[src/rtl/aes_state_buffer_if.sv]
// Byte-stream handshake and permutation-control bundle for the AES state buffer.
// master = upstream/controller side, slave = the buffer itself.
interface aes_state_buffer_if #(
    parameter int DATA_W = 8
);
    logic [DATA_W-1:0] in_data;
    logic              in_valid;
    logic              in_ready;
    logic              sr_req;
    logic              sr_inv;
    logic              sr_done;
    logic              start_out;
    logic [DATA_W-1:0] out_data;
    logic              out_valid;
    logic              out_ready;
    logic              out_last;

    modport master (
        output in_data, in_valid, sr_req, sr_inv, start_out, out_ready,
        input  in_ready, sr_done, out_data, out_valid, out_last
    );

    modport slave (
        input  in_data, in_valid, sr_req, sr_inv, start_out, out_ready,
        output in_ready, sr_done, out_data, out_valid, out_last
    );
endinterface

[src/rtl/aes_state_buffer.sv]
// Byte-serial 16-byte AES state register: load a block, apply ShiftRows or
// InvShiftRows in place on command, then stream the block back out.
module aes_state_buffer #(
    parameter int DATA_W = 8,
    parameter int NBYTES = 16
) (
    input logic                clk,
    input logic                rst,
    aes_state_buffer_if.slave  bus
);

    typedef enum logic [1:0] {
        LOAD,
        HOLD,
        UNLOAD
    } state_t;

    state_t            state_q, state_d;
    logic [3:0]        cnt_q, cnt_d;
    logic              sr_done_q, sr_done_d;
    logic [DATA_W-1:0] b_q [NBYTES];
    logic [DATA_W-1:0] b_d [NBYTES];
    logic [DATA_W-1:0] fwd [NBYTES];
    logic [DATA_W-1:0] inv [NBYTES];

    // Column-major storage: byte r+4c is row r, column c; row r rotates by r.
    always_comb begin
        for (int r = 0; r < 4; r++) begin
            for (int c = 0; c < 4; c++) begin
                fwd[r + 4*c] = b_q[r + 4*((c + r) % 4)];
                inv[r + 4*c] = b_q[r + 4*((c - r + 4) % 4)];
            end
        end
    end

    always_comb begin
        state_d   = state_q;
        cnt_d     = cnt_q;
        sr_done_d = 1'b0;
        b_d       = b_q;
        case (state_q)
            LOAD: begin
                if (bus.in_valid) begin
                    b_d[cnt_q] = bus.in_data;
                    cnt_d      = cnt_q + 4'd1;
                    if (cnt_q == 4'd15) begin
                        state_d = HOLD;
                    end
                end
            end
            HOLD: begin
                // A permutation request wins over start_out in the same cycle.
                if (bus.sr_req) begin
                    b_d       = bus.sr_inv ? inv : fwd;
                    sr_done_d = 1'b1;
                end else if (bus.start_out) begin
                    state_d = UNLOAD;
                    cnt_d   = 4'd0;
                end
            end
            UNLOAD: begin
                if (bus.out_ready) begin
                    cnt_d = cnt_q + 4'd1;
                    if (cnt_q == 4'd15) begin
                        state_d = LOAD;
                    end
                end
            end
            default: begin
                state_d = LOAD;
                cnt_d   = 4'd0;
            end
        endcase
    end

    always_ff @(posedge clk or posedge rst) begin
        if (rst) begin
            state_q   <= LOAD;
            cnt_q     <= 4'd0;
            sr_done_q <= 1'b0;
            for (int i = 0; i < NBYTES; i++) begin
                b_q[i] <= '0;
            end
        end else begin
            state_q   <= state_d;
            cnt_q     <= cnt_d;
            sr_done_q <= sr_done_d;
            b_q       <= b_d;
        end
    end

    assign bus.in_ready  = (state_q == LOAD);
    assign bus.out_valid = (state_q == UNLOAD);
    assign bus.out_last  = (state_q == UNLOAD) && (cnt_q == 4'd15);
    assign bus.out_data  = b_q[cnt_q];
    assign bus.sr_done   = sr_done_q;

endmodule

[src/flat_wrapper.sv]
// flat-port wrapper written by rule: the top's interface ports become plain ports
module aes_state_buffer_flat 
#(
    parameter int DATA_W = 8,
    parameter int NBYTES = 16
)
  (clk, rst, bus_in_data, bus_in_valid, bus_sr_req, bus_sr_inv, bus_start_out, bus_out_ready, bus_in_ready, bus_sr_done, bus_out_data, bus_out_valid, bus_out_last);
  aes_state_buffer_if #(.DATA_W(DATA_W)) bus_i ();
  input logic clk;
  input logic rst;
  input wire logic [$bits(bus_i.in_data)-1:0] bus_in_data;
  input wire logic [$bits(bus_i.in_valid)-1:0] bus_in_valid;
  input wire logic [$bits(bus_i.sr_req)-1:0] bus_sr_req;
  input wire logic [$bits(bus_i.sr_inv)-1:0] bus_sr_inv;
  input wire logic [$bits(bus_i.start_out)-1:0] bus_start_out;
  input wire logic [$bits(bus_i.out_ready)-1:0] bus_out_ready;
  output wire logic [$bits(bus_i.in_ready)-1:0] bus_in_ready;
  output wire logic [$bits(bus_i.sr_done)-1:0] bus_sr_done;
  output wire logic [$bits(bus_i.out_data)-1:0] bus_out_data;
  output wire logic [$bits(bus_i.out_valid)-1:0] bus_out_valid;
  output wire logic [$bits(bus_i.out_last)-1:0] bus_out_last;
  assign bus_i.in_data = bus_in_data;
  assign bus_i.in_valid = bus_in_valid;
  assign bus_i.sr_req = bus_sr_req;
  assign bus_i.sr_inv = bus_sr_inv;
  assign bus_i.start_out = bus_start_out;
  assign bus_i.out_ready = bus_out_ready;
  assign bus_in_ready = bus_i.in_ready;
  assign bus_sr_done = bus_i.sr_done;
  assign bus_out_data = bus_i.out_data;
  assign bus_out_valid = bus_i.out_valid;
  assign bus_out_last = bus_i.out_last;
  aes_state_buffer #(.DATA_W(DATA_W), .NBYTES(NBYTES)) u_core (.clk(clk), .rst(rst), .bus(bus_i));
endmodule
[config.mk]
export PLATFORM = ihp-sg13g2
export DESIGN_NAME = aes_state_buffer_flat
export DESIGN_NICKNAME = d
export VERILOG_FILES = /design/src/rtl/aes_state_buffer_if.sv /design/src/rtl/aes_state_buffer.sv /design/src/flat_wrapper.sv
export SDC_FILE = /design/constraint.sdc
export NUM_CORES = 1
export LEC_CHECK = 0
export ABC_CLOCK_PERIOD_IN_PS = 3150
export BUFFER_PORTS_ARGS = -buffer_cell sg13g2_buf_2
export CORE_ASPECT_RATIO = 1.2
export CORE_MARGIN = 20
export CORE_UTILIZATION = 40
export CTS_CLUSTER_SIZE = 6
export DETAILED_ROUTE_END_ITERATION = 16
export HOLD_SLACK_MARGIN = 0.1
export SLEW_MARGIN = 40
export SYNTH_ARGS = -nofsm -noshare
export SYNTH_HDL_FRONTEND = slang
export SYNTH_SLANG_ARGS = --single-unit
[constraint.sdc]
create_clock -name clk -period 3.15 [get_ports clk]
set_clock_uncertainty 0.05 [all_clocks]
set_input_delay 0.315 -clock clk [delete_from_list [all_inputs] [get_ports clk]]
set_output_delay 0.315 -clock clk [all_outputs]
set_load 0.005 [all_outputs]
# == Word level (Yosys, flattened, before mapping) ==
# Index checks and enable logic that the tools add are counted.
# word_totals
in_bits,15
word_cells,66
regBits,135
# op_classes
muxes,24
addsub,1
n_reduce_logical,8
n_lt_le_gt_ge,2
n_bitwise,2
n_eq_ne,10
# op_table
operator,n
$mux 128,2
$pmux 128 s2,1
$bwmux 128,1
$mux 120,1
$bmux 8 s4,1
$demux 8 s4,1
$mux 8,3
$mux 4,4
$mux 2,6
$pmux 4 s3,1
$ne 2x2->1 const B,5
$pmux 2 s3,1
$reduce_and 3->1,2
$reduce_and 6->1,1
$ge 5x5->1 const B,1
$lt 5x1->1 const B,1
$not 4->5,1
$add 4x1->4 const B,1
$eq 4x4->1 const B,1
$ne 2x1->1 const B,2
$reduce_and 4->1,1
$eq 2x1->1 const B,1
$eq 2x2->1 const B,1
$logic_and 1x1->1,2
other kinds (4),5

# == Logic depth before layout (Yosys ltp) ==
# Gate-level depths: netlist of the first run.
# depth
depth_word,8
depth_mapped,8

# == Least setup slack after synthesis of the first run ==
# Ideal clock, no wire load.
# synth_path
kind,reg-to-output
startpoint,reg u_core.cnt_q[0]
endpoint,out bus_out_data[4]
setup_slack_ns,1.847
stages_incl_launch_ff,7
path_buffers,3
arrival_time_ns,0.938
required_time_ns,2.785
cell_sequence,dfrbpq_1 -> buf_8 -> buf_16 -> buf_2 -> mux4_1 -> a22oi_1 -> nand2_1
# synth_between
elab_chain_cells,4
# synth_lines
element,line_no,rtl
from (decl),aes_state_buffer.sv:19,"logic [3:0] cnt_q, cnt_d;"
from (signal assigned),aes_state_buffer.sv:86,cnt_q <= cnt_d;
$not 4->5 (not written as such),aes_state_buffer.sv:95,assign bus.out_data = b_q[cnt_q];
$bmux 8 s4,aes_state_buffer.sv:95,
$mux 8 (not written as such) (2 in series),aes_state_buffer.sv:95,
to (decl),flat_wrapper.sv:19,output wire logic [$bits(bus_i.out_data)-1:0] bus_out_data;
# Every way passes these cells. The select of a mux whose other input is x is not followed.

# == Worst setup path in the final report of the first run ==
# layout_path
startpoint,reg u_core.cnt_q[0]
endpoint,out bus_out_data[1]
# The elaborated chain is that of the path after synthesis.

==> out/results.md, run 1 <==
| Item | Reported |
|:---|:---|
| Combinational group share of total power | 32.5% |
| Tightest slew margin relative to the limit | 69.0% |
| Final instance count without filler cells | 1015 |
| Run status | finished with violations |
| Share of power burned in the clock network | 24.6% |
| Num rows | 55 |
| Cells after synthesis | 914 |
| Post-Synthesis Cell Area | 14900 sq um |
| CP Data Required Time | 2.78 ns |
| Psw | 2.68 mW |
| Crit path kind | register to output port |
| Startpoint kind of the worst setup timing path | register |
| Mean instance size in the synthesized netlist | 16.3 sq um |
| PwrDens | 534 nW/um^2 |
| Maximum capacitance violations | 0 |
| First DRT Iteration DRCs | 633 |
| Hold buffer count at CTS | 1 |
| Total core area | 36500 sq um |
| Clock tree sinks | 135 |
| First-pass GRT wire length | 51800 um |
| Critical path capture point type | output port |
| End-of-flow core utilization | 44.7% |
| FF+latch count, synth | 135 |
| Peak clock frequency supported by timing | 405 MHz |
| Antenna-violating nets left | 0 |
| Vias in the first global route | 6897 |
| Failing checks | max-fanout violations |
| Number of placed instances with taps included | 958 |
| Fraction of power spent switching nets | 30.7% |
| Top-level I/O count | 27 |
| Insertion delay to the later sink of the worst-skew pair | 0.36 ns |
| Filler cells | 2201 |
| Peak fanout along the critical path | 8 |
| Power share of the sequential group | 42.8% |
| Number of clock buffers inserted by TritonCTS | 49 |
| Maximum number of pins on one net before global-route repair | 17 |
| Internal cell power | 6.04 mW |
| Minimum clock period | 2.47 ns |
| Post-synthesis to final-layout area growth | 9.60% |
| Slack of the critical path | 0.678 ns |
| Horizontal die dimension | 216 um |
| Pins over their fanout limit | 1 |
| Fraction of layout cells with a size suffix above 1 | 8.67% |
| Detailed Routing Iterations Pass 1 | 5 |
| Total detailed-routing wirelength | 35000 um |
| Resized cells post-CTS | 0 |
| Net count of the finished layout | 1025 |
| Clock tree from TritonCTS | built |
| Worst vdd rail ir drop | 13500 uV |
| H-tree depth reported by CTS | 5 |
| Share of the cycle needed by the critical path after routing | 78.5% |
| Number of nets in the synthesized netlist | 929 |
| Sequential fraction of the synthesis area | 44.4% |
| Clock buffer depth | 3 |
| Die Area | 54300 sq um |
| Hold Vio Cnt, Final | 0 |
| Number of distinct standard cells referenced by the synthesized netlist | 29 |
| Static Leakage | 1360 nW |
| Taps Inserted | 0 |
| Total of buffers placed on input and output ports | 26 |
| Number of antenna cells inserted | 0 |
| Transition time at the pin with the least slew margin | 0.776 ns |
| Average wire length per cell after detail routing | 34.4 um |
| Final-report setup violation count | 0 |
| Overflow left after global routing | 0 |
| Overall Global Routing Usage | 8.51% |
| Routed via count | 7496 |
| Initial antenna violation count | 0 |
| Library cell used as clock root buffer | sg13g2_buf_8 |
| Unrepaired setup endpoints after global routing | no |
| Via count normalized by instance count | 7.39 |
| Die Ht | 251 um |
| Crit path arrival time | 2.11 ns |
| Clk slew on worst S/H paths | 0.02 ns |
| Count of unresolved DRC violations after routing | 0 |
| Final weighted congestion in routability-driven placement | 0.465 |
| TNS Setup | 0 ns |
| Placed wire-length estimate | 24800 um |
| Number of slew-limit violations in the final report | 0 |
| Synthesis Warnings | 1 |
| Worst setup timing slack at the placement stage | 1.06 ns |
| Number of buffers inserted to repair setup after CTS | 0 |
| Class of the most critical hold timing path | primary input to register |
| Initial core utilization | 40.8% |
-- power by group through the flow --
| stage | Sequential, mW | Combinational, mW | Clock (mW) |
|---|---|---|---|
| 5_1_grt | 3.80 | 3.08 | 2.23 |
| 3_5_place_dp | 3.75 | 2.80 | 0 |
| 3_3_place_gp | 3.74 | 2.75 | 0 |
| 6_report | 3.73 | 2.84 | 2.15 |
| 4_1_cts | 3.73 | 2.81 | 2.15 |
| 2_1_floorplan | 3.58 | 2.30 | 0 |
-- metal layers --
| layer | routed length, um | track usage (%) | share of wire, % |
|---|---|---|---|
| Metal2 | 18200 | 23.6 | 52 |
| Metal3 | 13700 | 11.5 | 39 |
| Metal4 | 2970 | 0.663 | 8.5 |
| Metal5 | 10 | 0 | 0.029 |
-- logic make-up after synthesis --
| group | Yosys count | synth area share [%] |
|---|---|---|
| mux | 51 | 10.5 |
| buf+inv | 170 | 10.7 |
| compound gates | 279 | 18.4 |
| flops | 135 | 44.4 |
| simple gates | 279 | 15.9 |
-- sequential cells by signal, summed over array words and instances (netlist names) --
name / count
u_core.state_q: 2
u_core.bus.sr_done: 1
u_core.cnt_q: 4
u_core.b_q: 128
-- synth_stat cells --
cell type        instances  area, sq um
sg13g2_dfrbpq_1        135         6610
sg13g2_nor2b_2           2         25.4
sg13g2_nand3b_1          1         12.7
sg13g2_nor2_1            5         36.3
sg13g2_nor2b_1           6         54.4
sg13g2_buf_4            21          305
sg13g2_and2_1            4         36.3
sg13g2_a21oi_2           3         43.5
sg13g2_or2_1             1         9.07
sg13g2_nor4_2            1         21.8
sg13g2_buf_16            1         45.4
sg13g2_nand2_2           5         54.4
sg13g2_a22oi_1          96         1040
sg13g2_buf_2            33          299
sg13g2_inv_1            72          392
sg13g2_buf_1            28          203
sg13g2_nor2_2            1         10.9
sg13g2_mux2_1           19          345
sg13g2_a21o_1            7         88.9
sg13g2_nand4_1           2         21.8
sg13g2_mux4_1           32         1220
sg13g2_nor3_2            1         16.3
sg13g2_buf_8            15          354
sg13g2_nand2_1         113          820
sg13g2_nand2b_1         68          617
sg13g2_and3_1            2         25.4
sg13g2_a21oi_1          12          109
sg13g2_o21ai_1         161         1460
sg13g2_nand3_1          67          608
-- layout by cell type (no fill, tap or decap), types with 2 or more instances in the layout --
cell type,instances
sg13g2_a22oi_1,96
sg13g2_nor2_1,5
sg13g2_nand2_2,5
sg13g2_a21oi_1,12
sg13g2_nand3_1,67
sg13g2_a21oi_2,3
sg13g2_a21o_1,7
sg13g2_and2_1,4
sg13g2_mux2_1,19
sg13g2_mux4_1,32
sg13g2_inv_1,79
sg13g2_nor2b_2,2
sg13g2_buf_8,33
sg13g2_buf_16,16
sg13g2_and3_1,2
sg13g2_nor2b_1,6
sg13g2_o21ai_1,161
sg13g2_nand2_1,113
sg13g2_buf_2,26
sg13g2_dfrbpq_1,135
sg13g2_nand2b_1,68
sg13g2_buf_1,116
sg13g2_nand4_1,2
-- area by class of cell --
class | instances | area [sq um] | share of cell area (%)
repair buffers | 143 | 1090 | 6.70
clock inverters | 7 | 38.1 | 0.233
multi-input cells | 609 | 6680 | 40.9
clock buffers | 49 | 1500 | 9.22
inverters | 72 | 392 | 2.40
flip-flops and latches | 135 | 6610 | 40.5
-- worst max-delay path: stages (launching register included) --
cell and delay, ns:
sg13g2_dfrbpq_1 0.24, sg13g2_buf_1 0.18, sg13g2_buf_1 0.29, sg13g2_buf_1 0.37, sg13g2_mux4_1 0.32, sg13g2_a22oi_1 0.10, sg13g2_nand2_1 0.13, sg13g2_buf_2 0.11
-- path summary, 6_finish.rpt --
| kind | cells past startpoint | endpoint | slack, ns | startpoint |
|---|---|---|---|---|
| worst max register to register | 6 | u_core.b_q[103] | 1.08 | u_core.cnt_q[0] |
| worst max-delay path | 7 | bus_out_data[1] | 0.68 | u_core.cnt_q[0] |
| worst min register to register | 2 | u_core.b_q[59] | 0.23 | u_core.b_q[59] |
| min in group asynchronous | 2 | u_core.b_q[116] | 0.24 | rst |
| max in group asynchronous | 5 | u_core.b_q[49] | 2.02 | rst |
| worst min-delay path | 3 | u_core.b_q[114] | 0.16 | bus_in_data[2] |
-- per-stage QoR --
step	instance area (sq um)	hold WS (ns)	total power, mW
floorplan	14900	0.212	5.88
global placement	14800	0.221	6.50
detailed placement	14800	0.225	6.54
CTS	16300	0.134	8.69
global route	16300	0.132	9.11
finish	16300	0.158	8.72
(Power assumes the default switching activity.)
==> run 2: changes to the inputs <==
- ABC_CLOCK_PERIOD_IN_PS: 3150 -> 2300
- clock period: 3.15 -> 2.3 ns (I/O delays scaled with it)
==> run 2 against run 1 <==
The run still ends with max-fanout violations unresolved. Largest cell class unchanged. Design area increased by 2.1%. Worst setup slack worse by 0.53 ns. Core utilization rose by 0.93 points. Non-clock buffer count increased by 35. Highest routed layer unchanged. Largest power group unchanged. Critical endpoint unchanged. Via count is 1.7% higher. Register-to-register slack worse by 0.66 ns. Critical path depth fell by 1.
==> out/results.md, run 2 (synthesis gave the netlist of run 1 again) <==
| Item | Reported |
|:---|:---|
| TNS Setup | 0 ns |
| Maximum number of pins on one net before global-route repair | 17 |
| Slack of the worst reg-to-reg path | 0.42 ns |
| Placed wire-length estimate | 25900 um |
| Number of slew-limit violations in the final report | 0 |
| Number of clock buffers inserted by TritonCTS | 49 |
| End-of-flow core utilization | 45.6% |
| Maximum capacitance violations | 0 |
| Routed Metal4 length | 3120 um |
| Final instance count without filler cells | 1050 |
| Static Leakage | 1350 nW |
| Launch point of the critical path | u_core.cnt_q[0] |
| Clock tree sinks | 135 |
| Hold Vio Cnt, Final | 0 |
| Routed length on Metal2 | 18200 um |
| Top library cells by usage in the layout, fill and taps aside | 161 x sg13g2_o21ai_1, 137 x sg13g2_buf_1, 135 x sg13g2_dfrbpq_1 |
| First DRT Iteration DRCs | 623 |
| Library cell used as clock root buffer | sg13g2_buf_8 |
| Minimum clock period | 2.16 ns |
| Tightest slew margin relative to the limit | 78.7% |
| Peak fanout along the critical path | 8 |
| CP Data Required Time | 2.02 ns |
| Die Ht | 251 um |
| Resized cells post-CTS | 0 |
| Class of the most critical hold timing path | primary input to register |
| Slack of the critical path | 0.144 ns |
| Failing checks | max-fanout violations |
| Share of the cycle needed by the critical path after routing | 93.7% |
| Startpoint of the worst register-to-register path | u_core.state_q[0] |
| Commonest non-fill, non-tap cell in the layout | sg13g2_o21ai_1 |
| Max FFs per register | 128 |
| Overflow left after global routing | 0 |
| Horizontal die dimension | 216 um |
| Total detailed-routing wirelength | 35500 um |
| Antenna-violating nets left | 0 |
| Fraction of layout cells with a size suffix above 1 | 9.05% |
| Overall Global Routing Usage | 8.63% |
| Crit path kind | register to output port |
| Average wire length per cell after detail routing | 33.8 um |
| Insertion delay to the later sink of the worst-skew pair | 0.37 ns |
| Startpoint kind of the worst setup timing path | register |
| Combinational group share of total power | 32.8% |
| Share of power burned in the clock network | 24.7% |
| Num rows | 55 |
| Psw | 3.71 mW |
| Die Area | 54300 sq um |
| Unrepaired setup endpoints after global routing | no |
| Transition time at the pin with the least slew margin | 0.533 ns |
| Filler cells | 2155 |
| Taps Inserted | 0 |
| Count of unresolved DRC violations after routing | 0 |
| Number of antenna cells inserted | 0 |
| HP Start | bus_start_out |
| First-pass GRT wire length | 52800 um |
| Clock tree from TritonCTS | built |
| Total core area | 36500 sq um |
| Post-layout instance area | 16700 sq um |
| Clock buffer depth | 3 |
| Number of placed instances with taps included | 985 |
| Peak clock frequency supported by timing | 464 MHz |
| Worst vdd rail ir drop | 11100 uV |
| Registers with the highest flip-flop counts | u_core.b_q x128, u_core.cnt_q x4, u_core.state_q x2 |
| Final weighted congestion in routability-driven placement | 0.470 |
| PwrDens | 722 nW/um^2 |
| Total of buffers placed on input and output ports | 26 |
| Detailed Routing Iterations Pass 1 | 7 |
| Post-synthesis to final-layout area growth | 11.9% |
| Vias in the first global route | 7038 |
| Pins over their fanout limit | 1 |
| Top-level I/O count | 27 |
| Via count normalized by instance count | 7.26 |
| Run status | finished with violations |
| Internal cell power | 8.32 mW |
| Worst setup timing slack at the placement stage | 0.490 ns |
| Final-report setup violation count | 0 |
| Routed via count | 7620 |
| Clk slew on worst S/H paths | 0.03 ns |
| H-tree depth reported by CTS | 5 |
| Placed Instance Area | 15000 sq um |
| Metal3 routed wirelength | 14100 um |
| Fraction of power spent switching nets | 30.9% |
| Power share of the sequential group | 42.5% |
| Initial core utilization | 40.8% |
| Initial antenna violation count | 0 |
| Critical path capture point type | output port |
| Net count of the finished layout | 1060 |
| Register name with the most flops | u_core.b_q |
| Crit path arrival time | 1.88 ns |
-- run 2: cell count changes in the layout (fill, tap and decap cells not counted) --
cell and delta:
sg13g2_buf_1 +21, sg13g2_dlygate4sd3_1 +8, sg13g2_buf_2 +6, sg13g2_inv_1 -1
sg13g2_inv_2 +1
-- run 2: stage by stage --
step	power [mW]	hold slack [ns]
floorplan	8.03	0.212
global placement	8.95	0.222
detailed placement	9.01	0.227
CTS	12.0	0.145
global route	12.6	0.147
finish	12.0	0.161
-- run 2: final timing paths --
check	cells past startpoint	to
hold / removal	4	u_core.state_q[1]
setup / recovery	6	bus_out_data[1]
max in group asynchronous	5	u_core.b_q[70]
min in group asynchronous	3	u_core.b_q[112]
hold reg to reg	2	u_core.b_q[89]
setup reg to reg	7	u_core.b_q[103]
-- run 2: timing repair --
item	CTS	global route
setup buffers	0	0
hold buffers	9	0
endpoints found under the hold margin	34	0
-- run 2: worst max-delay path, stage by stage (launching register included) --
cell and delay [ns]:
sg13g2_dfrbpq_1 0.23, sg13g2_buf_1 0.24, sg13g2_buf_1 0.37, sg13g2_mux4_1 0.31, sg13g2_a22oi_1 0.09, sg13g2_nand2_1 0.15
sg13g2_buf_2 0.12
-- run 2: power by group through the flow --
| stage | clock, mW | combinational [mW] | sequential (mW) |
|---|---|---|---|
| floorplan | 0 | 3.15 | 4.88 |
| global placement | 0 | 3.83 | 5.12 |
| detailed placement | 0 | 3.89 | 5.12 |
| CTS | 2.96 | 3.92 | 5.11 |
| global route | 3.09 | 4.29 | 5.21 |
| finish | 2.97 | 3.95 | 5.12 |
-- run 2: cell type report --
cell class              count  area, sq um  share of cell area (%)
clock inverters             7         38.1                   0.229
flip-flops and latches    135         6610                    39.7
multi-input cells         609         6680                    40.1
clock buffers              49         1500                    9.03
repair buffers            178         1430                    8.59
inverters                  72          394                    2.36
-- run 2: metal layers --
metal,track usage (%),share of wire (%)
Metal2,23.3,51
Metal3,12.1,40
Metal4,0.688,8.8
Metal5,0,0.33
==> run 3: changes to the inputs <==
- CELL_PAD_IN_SITES_DETAIL_PLACEMENT: not set -> 1
- CELL_PAD_IN_SITES_GLOBAL_PLACEMENT: not set -> 2
- HOLD_SLACK_MARGIN: 0.1 -> 0.15
- PLACE_DENSITY_LB_ADDON: not set -> 0.1
- SKIP_CTS_REPAIR_TIMING: not set -> 1
==> run 3 against run 2 <==
Count of clock-buffer cells in the layout is the same. Worst setup slack lost 0.0078 ns. Critical path type unchanged. The flow still finishes with violations (max-fanout violations). Highest routed layer unchanged. Maximum frequency shrank 0.36%. Routed wire length grew 20%. Core utilization is the same. Power grew 1.9%. Via count shrank 1.3%.
==> out/results.md, run 3 (synthesis gave the netlist of run 1 again) <==
| Item | Reported |
|:---|:---|
| Library cell appearing most often on the critical path | sg13g2_buf_1 |
| Combinational group share of total power | 33.8% |
| GRT busiest layer | Metal2 |
| Hold Vio Cnt, Final | 0 |
| Die Area | 54300 sq um |
| Routed length on Metal2 | 21600 um |
| Psw | 3.94 mW |
| Register name with the most flops | u_core.b_q |
| Pins over their fanout limit | 1 |
| Registers with the highest flip-flop counts | u_core.b_q x128, u_core.cnt_q x4, u_core.state_q x2 |
| Horizontal die dimension | 216 um |
| Clk slew on worst S/H paths | 0.03 ns |
| Cell at the slowest stage of the critical path | sg13g2_buf_1 |
| First DRT Iteration DRCs | 512 |
| Share of power burned in the clock network | 24.1% |
| Grt Metal3 use | 17.0% |
| Maximum capacitance violations | 0 |
| Maximum number of pins on one net before global-route repair | 17 |
| Max FFs per register | 128 |
| Antenna-violating nets left | 0 |
| Crit path arrival time | 1.88 ns |
| Number of antenna cells inserted | 0 |
| Tightest slew margin relative to the limit | 71.6% |
| Routed via count | 7521 |
| Net count of the finished layout | 1054 |
| Clock tree from TritonCTS | built |
| Number of clock buffers inserted by TritonCTS | 49 |
| Static Leakage | 1260 nW |
| Total of buffers placed on input and output ports | 26 |
| Clock buffer depth | 3 |
| Final-report setup violation count | 0 |
| Crit path kind | register to output port |
| Internal cell power | 8.33 mW |
| Placed wire-length estimate | 31500 um |
| Library cell used as clock root buffer | sg13g2_buf_8 |
| Insertion delay to the later sink of the worst-skew pair | 0.38 ns |
| Routed Metal4 length | 1410 um |
| Metal4 demand-to-capacity share in global routing | 0.224% |
| Post-synthesis to final-layout area growth | 11.9% |
| TNS Setup | 0 ns |
| Top-level I/O count | 27 |
| Initial antenna violation count | 0 |
| Final weighted congestion in routability-driven placement | 0.491 |
| Peak clock frequency supported by timing | 462 MHz |
| Run status | finished with violations |
| Peak fanout along the critical path | 8 |
| Total detailed-routing wirelength | 42600 um |
| CP Cell Sequence | buf_1, buf_1, mux4_1, a22oi_1, nand2_1, buf_2 |
| PwrDens | 736 nW/um^2 |
| Minimum clock period | 2.16 ns |
| Path depth of the worst reg2reg path | 6 |
| Startpoint kind of the worst setup timing path | register |
| Startpoint of the worst register-to-register path | u_core.state_q[1] |
| Fraction of power spent switching nets | 32.1% |
| Share of the cycle needed by the critical path after routing | 94.1% |
| Count of unresolved DRC violations after routing | 0 |
| H-tree depth reported by CTS | 5 |
| Sink of the worst hold path | u_core.b_q[61] |
| Clock tree sinks | 135 |
| Via count normalized by instance count | 7.20 |
| Power share of the sequential group | 42.1% |
| Overall power consumption | 12.3 mW |
| Longest individual stage delay on the worst path | 0.35 ns |
| Buffers & Inverters on Critical Path | 3 |
| Failing checks | max-fanout violations |
| Transition time at the pin with the least slew margin | 0.712 ns |
| End-of-flow core utilization | 45.6% |
| Critical path capture point type | output port |
| HP Start | bus_in_valid |
| Fraction of layout cells with a size suffix above 1 | 9.58% |
| Commonest non-fill, non-tap cell in the layout | sg13g2_o21ai_1 |
| Metal3 routed wirelength | 19500 um |
| Average wire length per cell after detail routing | 40.8 um |
| Endpoint of the worst-slack reg-to-reg timing path | u_core.b_q[80] |
| Slack of the worst reg-to-reg path | 0.28 ns |
| Number of slew-limit violations in the final report | 0 |
| Num rows | 55 |
| Vias in the first global route | 7636 |
| Die Ht | 251 um |
| Unrepaired setup endpoints after global routing | no |
| Overall Global Routing Usage | 10.5% |
| CP Data Required Time | 2.02 ns |
| Detailed Routing Iterations Pass 1 | 5 |
| Worst vdd rail ir drop | 18900 uV |
| First-pass GRT wire length | 62600 um |
| Cell type group with the largest total delay on the critical path | buffers and inverters |
| Taps Inserted | 0 |
| GR Layer Usage Metal2 | 26.0% |
| Number of stages on the worst hold path | 3 |
| Total core area | 36500 sq um |
| Initial core utilization | 40.8% |
| Top library cells by usage in the layout, fill and taps aside | 161 x sg13g2_o21ai_1, 135 x sg13g2_dfrbpq_1, 125 x sg13g2_buf_1 |
| Class of the most critical hold timing path | primary input to register |
| Overflow left after global routing | 0 |
[run 3: changes by cell type in the layout (fill, tap and decap cells not counted)]
cell / before / now
sg13g2_buf_8: 33 / 34
sg13g2_buf_2: 32 / 34
sg13g2_dlygate4sd3_1: 9 / 10
sg13g2_buf_1: 137 / 125
sg13g2_buf_4: 0 / 2
[run 3: area by class of cell]
cell class / count / area [sq um]
Fill cell: 2474 / 19900
Multi-Input combinational cell: 609 / 6680
Sequential cell: 135 / 6610
Clock buffer: 49 / 1500
Timing Repair Buffer: 172 / 1430
Inverter: 72 / 394
Clock inverter: 7 / 38.1
[run 3: stage by stage]
stage	hold slack [ns]	instances	cell area (sq um)	setup WS [ns]
after global routing	0.169	1044	16700	0.0184
after global placement	0.223	978	15000	0.333
after CTS	-0.0394	1034	16500	0.176
final	0.150	1044	16700	0.137
after detailed placement	0.234	978	15000	0.349
after floorplan	0.212	914	14900	0.633
[run 3: power by group through the flow]
stage,combinational (mW),clock (mW),sequential [mW]
floorplan,3.15,0,4.88
global placement,3.99,0,5.14
detailed placement,4.09,0,5.17
CTS,4.11,2.97,5.15
global route,4.54,3.09,5.25
finish,4.15,2.96,5.16
[run 3: worst register-to-register path: cells and delay by family (launching register included)]
family          cells  stage delay (ns)
flops               1             0.22
simple gates        2             0.85
buf+inv             2             0.42
compound gates      2             0.36
[run 3: metal layers]
layer   vias to the layer above  part of all wire [%]
Metal1                     3600                     -
Metal2                     3722                    51
Metal3                      194                    46
Metal4                        5                   3.3
Metal5                        -                  0.13
[run 3: how the worst max path moves through the flow]
stage | from | end | depth (start not counted)
global placement | u_core.state_q[1] | u_core.b_q[82] | 6
CTS | u_core.cnt_q[0] | bus_out_data[6] | 6
floorplan | rst | u_core.b_q[0] | 1
global route | u_core.cnt_q[0] | bus_out_data[6] | 6
detailed placement | u_core.state_q[1] | u_core.b_q[80] | 6
finish | u_core.cnt_q[0] | bus_out_data[6] | 6
